==> config.mk <==
export PLATFORM = asap7
export DESIGN_NAME = r_type_exec_seq
export DESIGN_NICKNAME = d
export VERILOG_FILES = /design/src/rtl/r_type_exec_seq.sv
export SDC_FILE = /design/constraint.sdc
export NUM_CORES = 1
export LEC_CHECK = 0
export BUFFER_PORTS_ARGS = -buffer_cell BUFx2_ASAP7_75t_R
export CORE_MARGIN = 1.5
export CORE_UTILIZATION = 45
export CORNER = BC
export CTS_BUF_LIST = BUFx8_ASAP7_75t_R
export CTS_CLUSTER_DIAMETER = 50
export DETAILED_ROUTE_END_ITERATION = 10
export GPL_ROUTABILITY_DRIVEN = 0
export PLACE_DENSITY = 0.74
export REMOVE_ABC_BUFFERS = 1
export SLEW_MARGIN = 15
export SYNTH_ARGS = -nofsm -noshare
export SYNTH_HDL_FRONTEND = slang
export SYNTH_SLANG_ARGS = --single-unit
==> constraint.sdc <==
# times in ps, capacitances in fF
create_clock -name clk -period 881 [get_ports clk]
set_clock_uncertainty 20 [all_clocks]
set_input_delay 132.15 -clock clk [delete_from_list [all_inputs] [get_ports clk]]
set_output_delay 132.15 -clock clk [all_outputs]
set_load 2 [all_outputs]
==> src/rtl/r_type_exec_seq.sv <==
// Sequenced RV32I R-type execute unit: single-cycle ALU ops, SLL/SRL/SRA
// through an iterative shifter that moves at most SHIFT_STEP bits per cycle.
module r_type_exec_seq #(
  parameter int XLEN       = 32,
  parameter int SHIFT_STEP = 1
) (
  input  logic            clk,
  input  logic            reset,
  input  logic            in_valid,
  output logic            in_ready,
  input  logic [31:0]     idata,
  input  logic [XLEN-1:0] rv1,
  input  logic [XLEN-1:0] rv2,
  output logic            out_valid,
  input  logic            out_ready,
  output logic [XLEN-1:0] rd_data,
  output logic [4:0]      rd_addr,
  output logic            illegal,
  output logic            busy
);

  localparam logic [4:0] K_ADD  = 5'b0_0_000;
  localparam logic [4:0] K_SUB  = 5'b1_0_000;
  localparam logic [4:0] K_SLL  = 5'b0_0_001;
  localparam logic [4:0] K_SLT  = 5'b0_0_010;
  localparam logic [4:0] K_SLTU = 5'b0_0_011;
  localparam logic [4:0] K_XOR  = 5'b0_0_100;
  localparam logic [4:0] K_SRL  = 5'b0_0_101;
  localparam logic [4:0] K_SRA  = 5'b1_0_101;
  localparam logic [4:0] K_OR   = 5'b0_0_110;
  localparam logic [4:0] K_AND  = 5'b0_0_111;
  localparam logic [4:0] STEP   = 5'(SHIFT_STEP);

  typedef enum logic [1:0] {IDLE, SHIFT, DONE} state_t;
  typedef enum logic [1:0] {SH_L, SH_RL, SH_RA} sop_t;

  state_t          state;
  sop_t            sop, sop_n;
  logic [4:0]      rem, amt, key, shamt;
  logic [XLEN-1:0] alu_res, shifted;
  logic            alu_ill, is_shift;
  logic            unused_idata;

  assign key          = {idata[30], idata[25], idata[14:12]};
  assign shamt        = rv2[4:0];
  assign unused_idata = ^{idata[31], idata[29:26], idata[24:15], idata[6:0]};

  // Shift ops load rv1 as the starting value so shamt=0 completes directly.
  always_comb begin
    alu_res  = '0;
    alu_ill  = 1'b0;
    is_shift = 1'b0;
    sop_n    = SH_L;
    case (key)
      K_ADD:  alu_res = rv1 + rv2;
      K_SUB:  alu_res = rv1 - rv2;
      K_SLT:  alu_res = {{(XLEN-1){1'b0}}, $signed(rv1) < $signed(rv2)};
      K_SLTU: alu_res = {{(XLEN-1){1'b0}}, rv1 < rv2};
      K_XOR:  alu_res = rv1 ^ rv2;
      K_OR:   alu_res = rv1 | rv2;
      K_AND:  alu_res = rv1 & rv2;
      K_SLL:  begin alu_res = rv1; is_shift = 1'b1; sop_n = SH_L;  end
      K_SRL:  begin alu_res = rv1; is_shift = 1'b1; sop_n = SH_RL; end
      K_SRA:  begin alu_res = rv1; is_shift = 1'b1; sop_n = SH_RA; end
      default: alu_ill = 1'b1;
    endcase
  end

  always_comb begin
    amt = (rem < STEP) ? rem : STEP;
    case (sop)
      SH_L:    shifted = rd_data << amt;
      SH_RL:   shifted = rd_data >> amt;
      default: shifted = $unsigned($signed(rd_data) >>> amt);
    endcase
  end

  // rd_data doubles as the shift accumulator while in SHIFT.
  always_ff @(posedge clk) begin
    if (reset) begin
      state     <= IDLE;
      in_ready  <= 1'b1;
      out_valid <= 1'b0;
      rd_data   <= '0;
      rd_addr   <= '0;
      illegal   <= 1'b0;
      busy      <= 1'b0;
      rem       <= '0;
      sop       <= SH_L;
    end else begin
      case (state)
        IDLE: if (in_valid) begin
          rd_addr  <= idata[11:7];
          illegal  <= alu_ill;
          sop      <= sop_n;
          in_ready <= 1'b0;
          busy     <= 1'b1;
          if (is_shift && shamt != 5'd0) begin
            state   <= SHIFT;
            rem     <= shamt;
            rd_data <= rv1;
          end else begin
            state     <= DONE;
            rd_data   <= alu_res;
            out_valid <= 1'b1;
          end
        end
        SHIFT: begin
          rd_data <= shifted;
          rem     <= rem - amt;
          if (rem == amt) begin
            state     <= DONE;
            out_valid <= 1'b1;
          end
        end
        DONE: if (out_ready) begin
          state     <= IDLE;
          out_valid <= 1'b0;
          in_ready  <= 1'b1;
          busy      <= 1'b0;
        end
        default: state <= IDLE;
      endcase
    end
  end

endmodule

# --- Word-level counts from Yosys, hierarchy flattened ---
# Cells that the tools add are included.
word_totals:
  ff_bits: 50
  input_bits: 100
  out_inout_bits: 41
  word_cells: 82
classes:
  addsub: 3
  order_cmp: 3
  eq_ne: 18
  shift: 3
  mux: 27
  n_bitwise: 3
  reduce_logical: 16
ops:
  columns: ["op", "n"]
  rows:
  - ["32-bit case mux with 8 select lines", 1]
  - ["32-bit case mux with 2 select lines", 2]
  - ["32-bit less-than comparator", 2]
  - ["32-bit 2-to-1 mux", 2]
  - ["32-bit adder", 1]
  - ["32-bit bitwise AND", 1]
  - ["32-bit bitwise OR", 1]
  - ["32-bit by 5-bit left shift with 32-bit output", 1]
  - ["32-bit by 5-bit right shift with 32-bit output", 1]
  - ["32-bit by 5-bit >>> shifter with 32-bit output", 1]
  - ["32-bit subtractor", 1]
  - ["32-bit bitwise XOR", 1]
  - ["5-bit by 3-bit == test with 1-bit output, second input constant", 4]
  - ["5-bit 2-to-1 mux", 3]
  - ["5-bit by 2-bit == test with 1-bit output, second input constant", 2]
  - ["5-bit == test, second input constant", 2]
  - ["2-bit inequality test, second input constant", 5]
  - ["5-bit case mux with 2 select lines", 1]
  - ["10-bit OR reduction", 1]
  - ["1-bit 2-to-1 mux", 9]
  - ["3-bit AND reduction", 3]
  - ["2-bit 2-to-1 mux", 4]
  - ["2-bit case mux with 3 select lines", 1]
  - ["5-bit by 1-bit == test with 1-bit output, second input constant", 1]
  - ["other kinds (17)", 22]

# --- Depth between registers and ports, before layout ---
# Gate-level depths: netlist of run 1.
logic_depth:
  depth_word: 7
  mapped_depth: 13

# --- Worst setup path before layout of run 1 ---
# No wires, ideal clock.
synth_timing:
  path_kind: "input to register"
  from: "input port rv1[0]"
  to: "register rd_data[30]"
  t_arrival_ps: 377.0
  t_required_ps: 845.6
  path_slack_ps: 468.6
  path_stages: 12
  path_cell_list: "AND2x2 > FAx1 > INVx1 > MAJx2 > MAJx2 > AO21x2 > AO221x1 > AO221x1 > AO31x2 > XNOR2x2 > AO221x1 > AO32x1"
synth_via:
  elab_chain_len: 5
  word_cells_on_any_way: 6
  cone_classes: "2 x add/sub; 4 x mux"
synth_lines:
  columns: ["item", "line", "source"]
  rows:
  - ["from (decl)", "12", "input logic [XLEN-1:0] rv1,"]
  - ["32-bit adder or 32-bit subtractor (tied branches)", "55, 56", null]
  - ["32-bit case mux with 8 select lines *", "54", "case (key)"]
  - ["32-bit 2-to-1 mux *", "98", "if (is_shift && shamt != 5'd0) begin"]
  - ["32-bit 2-to-1 mux *", "92", "IDLE: if (in_valid) begin"]
  - ["32-bit case mux with 2 select lines *", "91", "case (state)"]
  - ["to (signal assigned)", "101", "rd_data <= rv1;"]
  - ["to (signal assigned)", "104", "rd_data <= alu_res;"]
  - ["to (signal assigned)", "109", "rd_data <= shifted;"]
  - ["to (decl)", "16", "output logic [XLEN-1:0] rd_data,"]
# Mark *: on every way between the ends. The rest lies on a longest branch, timed or not. The select of a mux whose other input is x is not followed.
# A chain may end at the register's enable or synchronous reset.

# --- Final worst setup path of run 1 ---
layout_timing:
  from: "input port rv2[0]"
  to: "register rd_data[28]"
layout_via:
  elab_chain_len: 5
  word_cells_on_any_way: 8
  cone_classes: "2 x add/sub; 4 x mux; 2 x reduce/logical"
layout_lines:
  columns: ["item", "line", "source"]
  rows:
  - ["from (decl)", "13", "input logic [XLEN-1:0] rv2,"]
  - ["32-bit adder, or another cell as far along", "55", "K_ADD: alu_res = rv1 + rv2;"]
  - ["32-bit case mux with 8 select lines or 1-bit logical AND (tied branches)", "54, 98", null]
  - ["32-bit 2-to-1 mux *", "98", null]
  - ["32-bit 2-to-1 mux *", "92", null]
  - ["32-bit case mux with 2 select lines *", "91", null]
# Marked as above.

==> metrics.csv, run 1 <==
stage,metric,value,unit
status,run_status,"complete, no violations",
cells_and_area,antenna_cells,0,
floorplanning,die_y,20.3,um
clock_network,clockBufferDepth,2,
clock_network,h-tree-depth,2,
logic_synthesis,ys_warn_count,1,
logic_synthesis,yosys.area_share.xor_xnor,0.0804,
global_routing,grt_pass1_vias,10400,
critical_path,crit_arrival,432,ps
logic_synthesis,ys_ff_latch,50,
drt,wl_m3,1650,um
critical_path,cp-end-kind,register,
sta,setup_tns,0,ps
logic_synthesis,synth-simple-area-share,0.248,
logic_synthesis,synthCells,1246,
drt,wl_per_cell,2.63,um
global_routing,grt_max_degree,60,
floorplanning,initial_core_util,0.457,
clock_network,tritoncts,built,
logic_synthesis,synthAdderAreaFrac,0.0589,
global_routing,overflow,0,
clock_network,cts_resized,0,
cells_and_area,layout-drive-gt1-share,0.381,
critical_path,crit_required,886,ps
drt,dr.pass1.iters,4,
drt,remaining_drc_errors,0,
critical_path,ff2ff_setup_slack,508,ps
sta,hold_viol,0,
cells_and_area,fin_nets,1366,
sta,setup_viol_count_final,0,
logic_synthesis,synth_ff_type,DFFHQNx1,
power,irDropWorstVdd,0.00110,V
power,p_leak,93.9,nW
power,power_density,2880,nW/um^2
sta,rsz0062_at_grt,false,
cells_and_area,multi_input_area,105,sq um
critical_path,startpoint_type,input port,
floorplanning,ios,141,
critical_path,path_class,input port to register,
critical_path,cp_max_fo,7,
clock_network,numCtsBuffers,5,
drt,m4_length,601,um
clock_network,cts_num_sinks,50,
clock_network,cts_setup_buffers,0,
cells_and_area,area_growth,3.94,%
clock_network,clk_pin_slew_worst_paths,18,ps
logic_synthesis,synth_compound_area_frac,0.394,
placement,dpl_worst_slack,421,ps
floorplanning,die_area,410,sq um
clock_network,clk_latency,39,ps
sta,fmaxAchievable,2.34,GHz
placement,post-dp-hpwl,2790,um
drt,wl_m2,1270,um
global_routing,grt_first_pass_wirelength,5450,um
cells_and_area,layout_commonest_cell,INVx1,
drt,ant_nets,0,
sta,fin_crit,427,ps
cells_and_area,most-common-layout-cells,"INVx1 (145), AO21x1 (122), BUFx2 (118)",
sta,worst_pin_slew,230,ps
logic_synthesis,synth.avg_cell_area,0.108,sq um
cells_and_area,fillCellCount,1563,
floorplanning,std_cell_rows,63,
drt,totalWireLength,3650,um
logic_synthesis,ys_seq_area_frac,0.109,
drt,viasPerCell,8.82,
global_routing,track_usage,0.101,
logic_synthesis,synth_comb_area_leader,compound AO/OA/AOI/OAI gates,
sta,fin_crit_sh,0.485,
sta,slew_headroom,0.281,
floorplanning,core_area,293,sq um
clock_network,cts_root_buf,BUFx8,
worst_hold_path,hold_class,register to register,
sta,fin_hold_ws,16.3,ps
logic_synthesis,netlist_area,134,sq um
logic_synthesis,synth_cell_types,45,
sta,setup_slack,454,ps
floorplanning,die_w,20.3,um
drt,vias,12300,
sta,drv_slew,0,
drt,drt_iter0_drc,504,
cells_and_area,register_area,14.6,sq um
clock_network,cts_hold_buf,0,
job,maxCapViolCount,0,
placement,port_buffers,118,
logic_synthesis,async_flop_share,0,
## final timing paths
kind         startpoint          end  depth (start not counted)
max              rv2[0]  rd_data[28]                         14
min           out_valid    out_valid                          1
max reg2reg      rem[1]  rd_data[10]                          7
min reg2reg   out_valid    out_valid                          1
## cell type report
type,count,area share
multi-input combinational,943,0.752
clock inverter,1,0.000733
sequential,50,0.105
clock buffer,7,0.00879
timing repair buffer,118,0.0618
inverter,146,0.0460
tap,126,0.0264
## routing by layer
layer	global-route usage	vias up	part of all wire
M1	-	4525	-
M2	0.243	6542	0.35
M3	0.192	1096	0.45
M4	0.0342	101	0.16
M5	0.0252	2	0.036
M6	0	2	0
M7	0	-	0.00027
## where the power goes
group	internal, mW	switching, mW
Combinational	0.108	0.125
Sequential	0.0943	0.00611
Clock	0.0369	0.0305
## logic make-up (layout without fill, tap and decap cells)
| logic type | Yosys count | after routing |
|---|---|---|
| AO/OA/AOI/OAI | 446 | 446 |
| AND/OR/NAND/NOR | 371 | 371 |
| buffers and inverters | 253 | 272 |
| XOR/XNOR | 67 | 67 |
| adder cells (fa/ha/maj) | 59 | 59 |
| flip-flops | 50 | 50 |
## cells in the mapped netlist (6+ instances only)
master | count | area (sq um)
OR2x2 | 18 | 1.57
XOR2x2 | 27 | 4.33
AO21x1 | 122 | 10.7
OA21x2 | 48 | 4.90
AND2x2 | 87 | 7.61
OR4x1 | 15 | 1.53
NAND2x1 | 81 | 7.09
DFFHQNx1 | 50 | 14.6
OAI21x1 | 30 | 3.50
AO221x1 | 86 | 12.5
AOI211x1 | 10 | 1.75
BUFx3 | 10 | 0.875
AOI221x1 | 6 | 1.22
AO32x1 | 22 | 2.57
OR3x1 | 33 | 2.89
BUFx2 | 91 | 6.63
AND3x1 | 58 | 5.07
AND4x1 | 17 | 1.74
INVx1 | 145 | 6.34
AOI21x1 | 28 | 3.27
MAJx2 | 57 | 7.48
NOR2x1 | 54 | 4.72
XNOR2x2 | 38 | 6.09
OA211x2 | 60 | 7.00
OAI22x1 | 12 | 1.75
## worst max-delay path, stage by stage
cell	delay [ps]
BUFx2	17
INVx1	12
NOR2x1	11
FAx1	37
NOR2x1	16
MAJx2	24
OR4x1	36
AOI21x1	21
AO221x1	29
AND4x1	29
OR3x1	15
AND3x1	19
AOI211x1	12
OAI22x1	17
## flip-flops by register name, summed over array words and instances (netlist names)
name       cells
illegal        1
rd_data       32
rd_addr        5
busy           1
sop            2
state          2
rem            5
in_ready       1
out_valid      1
## per-stage QoR
step           cells  total power [mW]   util  instance area [sq um]
3_5_place_dp    1383             0.334  0.471                    138
6_report        1391             0.401  0.475                    139
5_1_grt         1391             0.412  0.475                    139
4_1_cts         1391             0.400  0.475                    139
3_3_place_gp    1383             0.332  0.471                    138
2_1_floorplan   1139             0.284      -                    126
(Power assumes the default switching activity.)
==> run 2, diff against run 1 <==
--- a/config.mk
+++ b/config.mk
@@ -13,7 +13,7 @@
 export CTS_CLUSTER_DIAMETER = 50
 export DETAILED_ROUTE_END_ITERATION = 10
 export GPL_ROUTABILITY_DRIVEN = 0
-export PLACE_DENSITY = 0.74
+export PLACE_DENSITY = 0.77
 export REMOVE_ABC_BUFFERS = 1
 export SLEW_MARGIN = 15
 export SYNTH_ARGS = -nofsm -noshare
==> constraint.sdc (replaced) <==
# times in ps, capacitances in fF
create_clock -name clk -period 360 [get_ports clk]
set_clock_uncertainty 20 [all_clocks]
set_input_delay 54 -clock clk [delete_from_list [all_inputs] [get_ports clk]]
set_output_delay 54 -clock clk [all_outputs]
set_load 2 [all_outputs]
==> metrics.csv, run 2 (synthesis results as in run 1) <==
stage,metric,value,unit
critical_path,crit_top_cell,AO221x1,
clock_network,cts_num_sinks,50,
job,maxCapViolCount,0,
drt,m4_length,554,um
critical_path,path_cells,BUFx2 -> AND2x2 -> FAx1 -> INVx1 -> MAJx2 -> MAJx2 -> AO21x2 -> AO221x1 -> AO221x1 -> AO31x2 -> XNOR2x2 -> AO221x1 -> AO32x1,
cells_and_area,largest_reg_flops,32,
drt,viasPerCell,8.70,
clock_network,tritoncts,built,
critical_path,crit_arrival,327,ps
floorplanning,core_area,293,sq um
critical_path,cp_top_family,compound AO/OA/AOI/OAI gates,
clock_network,h-tree-depth,2,
cells_and_area,regMostFlops,rd_data,
drt,wl_per_cell,2.58,um
sta,setup_tns,0,ps
sta,fin_crit_sh,0.882,
clock_network,clk_latency,39,ps
placement,post-dp-hpwl,3000,um
critical_path,path_class,input port to register,
sta,worst_pin_slew,146,ps
cells_and_area,layout_commonest_cell,INVx1,
sta,slew_headroom,0.545,
floorplanning,die_w,20.3,um
floorplanning,ios,141,
sta,setup_slack,42.6,ps
sta,drv_slew,0,
power,power_density,6840,nW/um^2
critical_path,cp-end-kind,register,
critical_path,cp_max_fo,6,
placement,dpl_worst_slack,2.83,ps
drt,remaining_drc_errors,0,
sta,fin_hold_ws,13.8,ps
power,irDropWorstVdd,0.00404,V
global_routing,grt_first_pass_wirelength,5560,um
drt,totalWireLength,3700,um
drt,dr.pass1.iters,4,
drt,vias,12500,
clock_network,cts_hold_buf,0,
global_routing,track_usage,0.103,
critical_path,crit_required,370,ps
global_routing,overflow,0,
sta,hold_viol,0,
status,run_status,"complete, no violations",
drt,wl_m2,1270,um
clock_network,cts_resized,0,
clock_network,clockBufferDepth,2,
sta,setup_viol_count_final,0,
global_routing,grt_max_degree,31,
cells_and_area,antenna_cells,0,
sta,fin_crit,317,ps
cells_and_area,fillCellCount,1574,
global_routing,grt_pass1_vias,10600,
sta,rsz0062_at_grt,false,
drt,ant_nets,0,
clock_network,clk_pin_slew_worst_paths,15,ps
cells_and_area,fin_nets,1408,
critical_path,ff2ff_setup_slack,81,ps
cells_and_area,layout-drive-gt1-share,0.401,
power,p_leak,97.5,nW
clock_network,cts_setup_buffers,0,
floorplanning,initial_core_util,0.457,
floorplanning,std_cell_rows,63,
critical_path,cp_slowest_cell,AO221x1,
critical_path,cp_num_buf_inv,2,
critical_path,cpPeakStageDelay,31,ps
cells_and_area,area_growth,6.57,%
cells_and_area,top_regs,"rd_data x32, rd_addr x5, rem x5",
worst_hold_path,hold_class,input port to register,
floorplanning,die_y,20.3,um
drt,drt_iter0_drc,561,
clock_network,cts_root_buf,BUFx8,
placement,port_buffers,118,
cells_and_area,most-common-layout-cells,"INVx1 (145), AO21x1 (122), BUFx2 (118)",
sta,fmaxAchievable,3.15,GHz
clock_network,numCtsBuffers,5,
drt,wl_m3,1710,um
floorplanning,die_area,410,sq um
critical_path,startpoint_type,input port,
run 2: routing by layer:
metal	vias up	share of wire	GRT usage
M5	4	0.043	0.0285
M1	4610	-	-
M6	0	0.00054	0
M2	6627	0.34	0.245
M3	1111	0.46	0.202
M7	-	0	0
M4	116	0.15	0.0258
run 2: final cells by class:
class	count	area, sq um	share of cell area
Clock buffer	5	0.875	0.00613
Clock inverter	3	0.248	0.00174
Inverter	146	6.40	0.0448
Multi-Input combinational cell	943	105	0.733
Sequential cell	50	14.6	0.102
Tap cell	126	3.67	0.0257
Timing Repair Buffer	160	12.3	0.0864
run 2: worst min-delay path, cell delays in order:
cell and delay [ps]:
BUFx2 11, OR3x1 13, AOI21x1 7
run 2: worst paths after layout:
path,start,to,cells past startpoint
max,rv1[0],rd_data[30],13
max reg2reg,rem[1],rd_data[10],7
min reg2reg,out_valid,out_valid,1
min,out_ready,state[1],3
run 2: through the flow:
stage | std cells | power [mW] | area (sq um) | util
after detailed placement | 1425 | 0.831 | 142 | 0.484
after CTS | 1433 | 0.971 | 143 | 0.487
after global routing | 1433 | 1.00 | 143 | 0.487
final | 1433 | 0.976 | 143 | 0.487
after global placement | 1425 | 0.826 | 142 | 0.484
after floorplan | 1139 | 0.694 | 126 | -
run 2: where the power goes:
group | total [mW] | internal, mW | switching [mW]
logic | 0.588 | 0.276 | 0.312
clock network | 0.145 | 0.0681 | 0.0767
registers | 0.244 | 0.231 | 0.0130
total | 0.976 | 0.575 | 0.402
==> run 3, diff against run 2 <==
--- a/config.mk
+++ b/config.mk
@@ -9,7 +9,7 @@
 export CORE_MARGIN = 1.5
 export CORE_UTILIZATION = 45
 export CORNER = BC
-export CTS_BUF_LIST = BUFx8_ASAP7_75t_R
+export CTS_BUF_LIST = BUFx16f_ASAP7_75t_R
 export CTS_CLUSTER_DIAMETER = 50
 export DETAILED_ROUTE_END_ITERATION = 10
 export GPL_ROUTABILITY_DRIVEN = 0
==> metrics.csv, run 3 (synthesis results as in run 1) <==
stage,metric,value,unit
drt,dr.pass1.iters,6,
cells_and_area,fin_util,0.491,
drt,totalWireLength,3710,um
clock_network,clockBufferDepth,2,
floorplanning,ios,141,
clock_network,clk_pin_slew_worst_paths,10,ps
clock_network,numCtsBuffers,5,
power,power_density,7480,nW/um^2
critical_path,cpPeakStageDelay,31,ps
drt,ant_nets,0,
status,run_status,"complete, no violations",
floorplanning,die_area,410,sq um
cells_and_area,finalNonFillerCells,1433,
sta,hold_viol,0,
drt,wl_per_cell,2.59,um
critical_path,cp-end-kind,register,
sta,fin_crit,324,ps
drt,drt_iter0_drc,553,
clock_network,cts_num_sinks,50,
clock_network,clk_latency,33,ps
drt,vias,12400,
clock_network,h-tree-depth,2,
cells_and_area,multi_input_area,105,sq um
placement,post-dp-hpwl,3000,um
worst_hold_path,hold_class,register to register,
floorplanning,core_area,293,sq um
cells_and_area,antenna_cells,0,
global_routing,overflow,0,
global_routing,grt_max_degree,31,
drt,remaining_drc_errors,0,
floorplanning,initial_core_util,0.457,
sta,rsz0062_at_grt,false,
cells_and_area,fillCellCount,1562,
sta,drv_slew,0,
floorplanning,std_cell_rows,63,
critical_path,path_cells,BUFx2 -> AND2x2 -> FAx1 -> INVx1 -> MAJx2 -> MAJx2 -> AO21x2 -> AO221x1 -> AO221x1 -> AO31x2 -> XNOR2x2 -> AO221x1 -> AO32x1,
cells_and_area,layout_commonest_cell,INVx1,
clock_network,cts_root_buf,BUFx16f,
floorplanning,die_w,20.3,um
global_routing,track_usage,0.104,
placement,port_buffers,118,
cells_and_area,top_regs,"rd_data x32, rd_addr x5, rem x5",
sta,fin_crit_sh,0.901,
cells_and_area,area_growth,7.29,%
sta,setup_tns,0,ps
cells_and_area,fin_nets,1408,
drt,viasPerCell,8.65,
sta,fin_hold_ws,16.7,ps
critical_path,crit_arrival,327,ps
critical_path,cp_max_fo,6,
sta,worst_pin_slew,147,ps
power,p_leak,98.7,nW
clock_network,cts_resized,0,
critical_path,path_class,input port to register,
cells_and_area,largest_reg_flops,32,
critical_path,cp_slowest_cell,AO221x1,
power,irDropWorstVdd,0.00507,V
cells_and_area,regMostFlops,rd_data,
floorplanning,die_y,20.3,um
global_routing,grt_pass1_vias,10600,
sta,slew_headroom,0.539,
critical_path,crit_top_cell,AO221x1,
sta,fmaxAchievable,3.08,GHz
clock_network,cts_setup_buffers,0,
cells_and_area,register_area,14.6,sq um
placement,placed_cells,1425,
global_routing,grt_first_pass_wirelength,5580,um
clock_network,cts_hold_buf,0,
cells_and_area,layout-drive-gt1-share,0.401,
sta,setup_viol_count_final,0,
critical_path,crit_required,362,ps
critical_path,startpoint_type,input port,
cells_and_area,most-common-layout-cells,"INVx1 (145), AO21x1 (122), BUFx2 (118)",
job,maxCapViolCount,0,
clock_network,tritoncts,built,
run 3: area by class of cell:
type / count / share of cell area
Clock buffer: 6 / 0.0134
Clock inverter: 2 / 0.00112
Inverter: 146 / 0.0445
Multi-Input combinational cell: 943 / 0.728
Sequential cell: 50 / 0.101
Tap cell: 126 / 0.0256
Timing Repair Buffer: 160 / 0.0858
run 3: worst max-delay path: cells and delay by family:
| kind | cells | cell delay (ps) |
|---|---|---|
| AOI/OAI and AO/OA | 6 | 136 |
| adders and majority gates | 3 | 63 |
| buffers and inverters | 2 | 30 |
| and+or+nand+nor | 1 | 20 |
| xor gates and xnor gates | 1 | 19 |
run 3: final timing paths:
check	from	to	slack (ps)	depth (start not counted)
setup / recovery	rv1[0]	rd_data[30]	36	13
hold / removal	out_valid	out_valid	17	1
setup reg to reg	rem[1]	rd_data[10]	80	7
hold reg to reg	out_valid	out_valid	17	1
run 3: power by group:
group | switching (mW) | internal [mW] | total (mW)
registers | 0.0131 | 0.232 | 0.245
clock network | 0.0874 | 0.155 | 0.242
logic | 0.312 | 0.276 | 0.588
total | 0.413 | 0.662 | 1.08
run 3: through the flow:
step,power (mW),instance area (sq um),setup WS [ps]
after floorplan,0.694,126,25.1
after global placement,0.826,142,3.16
after detailed placement,0.831,142,2.83
after CTS,1.07,144,40.4
after global routing,1.10,144,27.5
final,1.08,144,35.6
run 3: metal layers:
layer / vias to the layer above / GRT usage / routed length (um) / share of wire
M7: - / 0 / 0 / 0
M6: 0 / 0 / 0 / 0
M5: 2 / 0.0285 / 152 / 0.041
M4: 106 / 0.0257 / 560 / 0.15
M3: 1079 / 0.203 / 1720 / 0.46
M2: 6601 / 0.246 / 1280 / 0.34
M1: 4609 / - / - / -
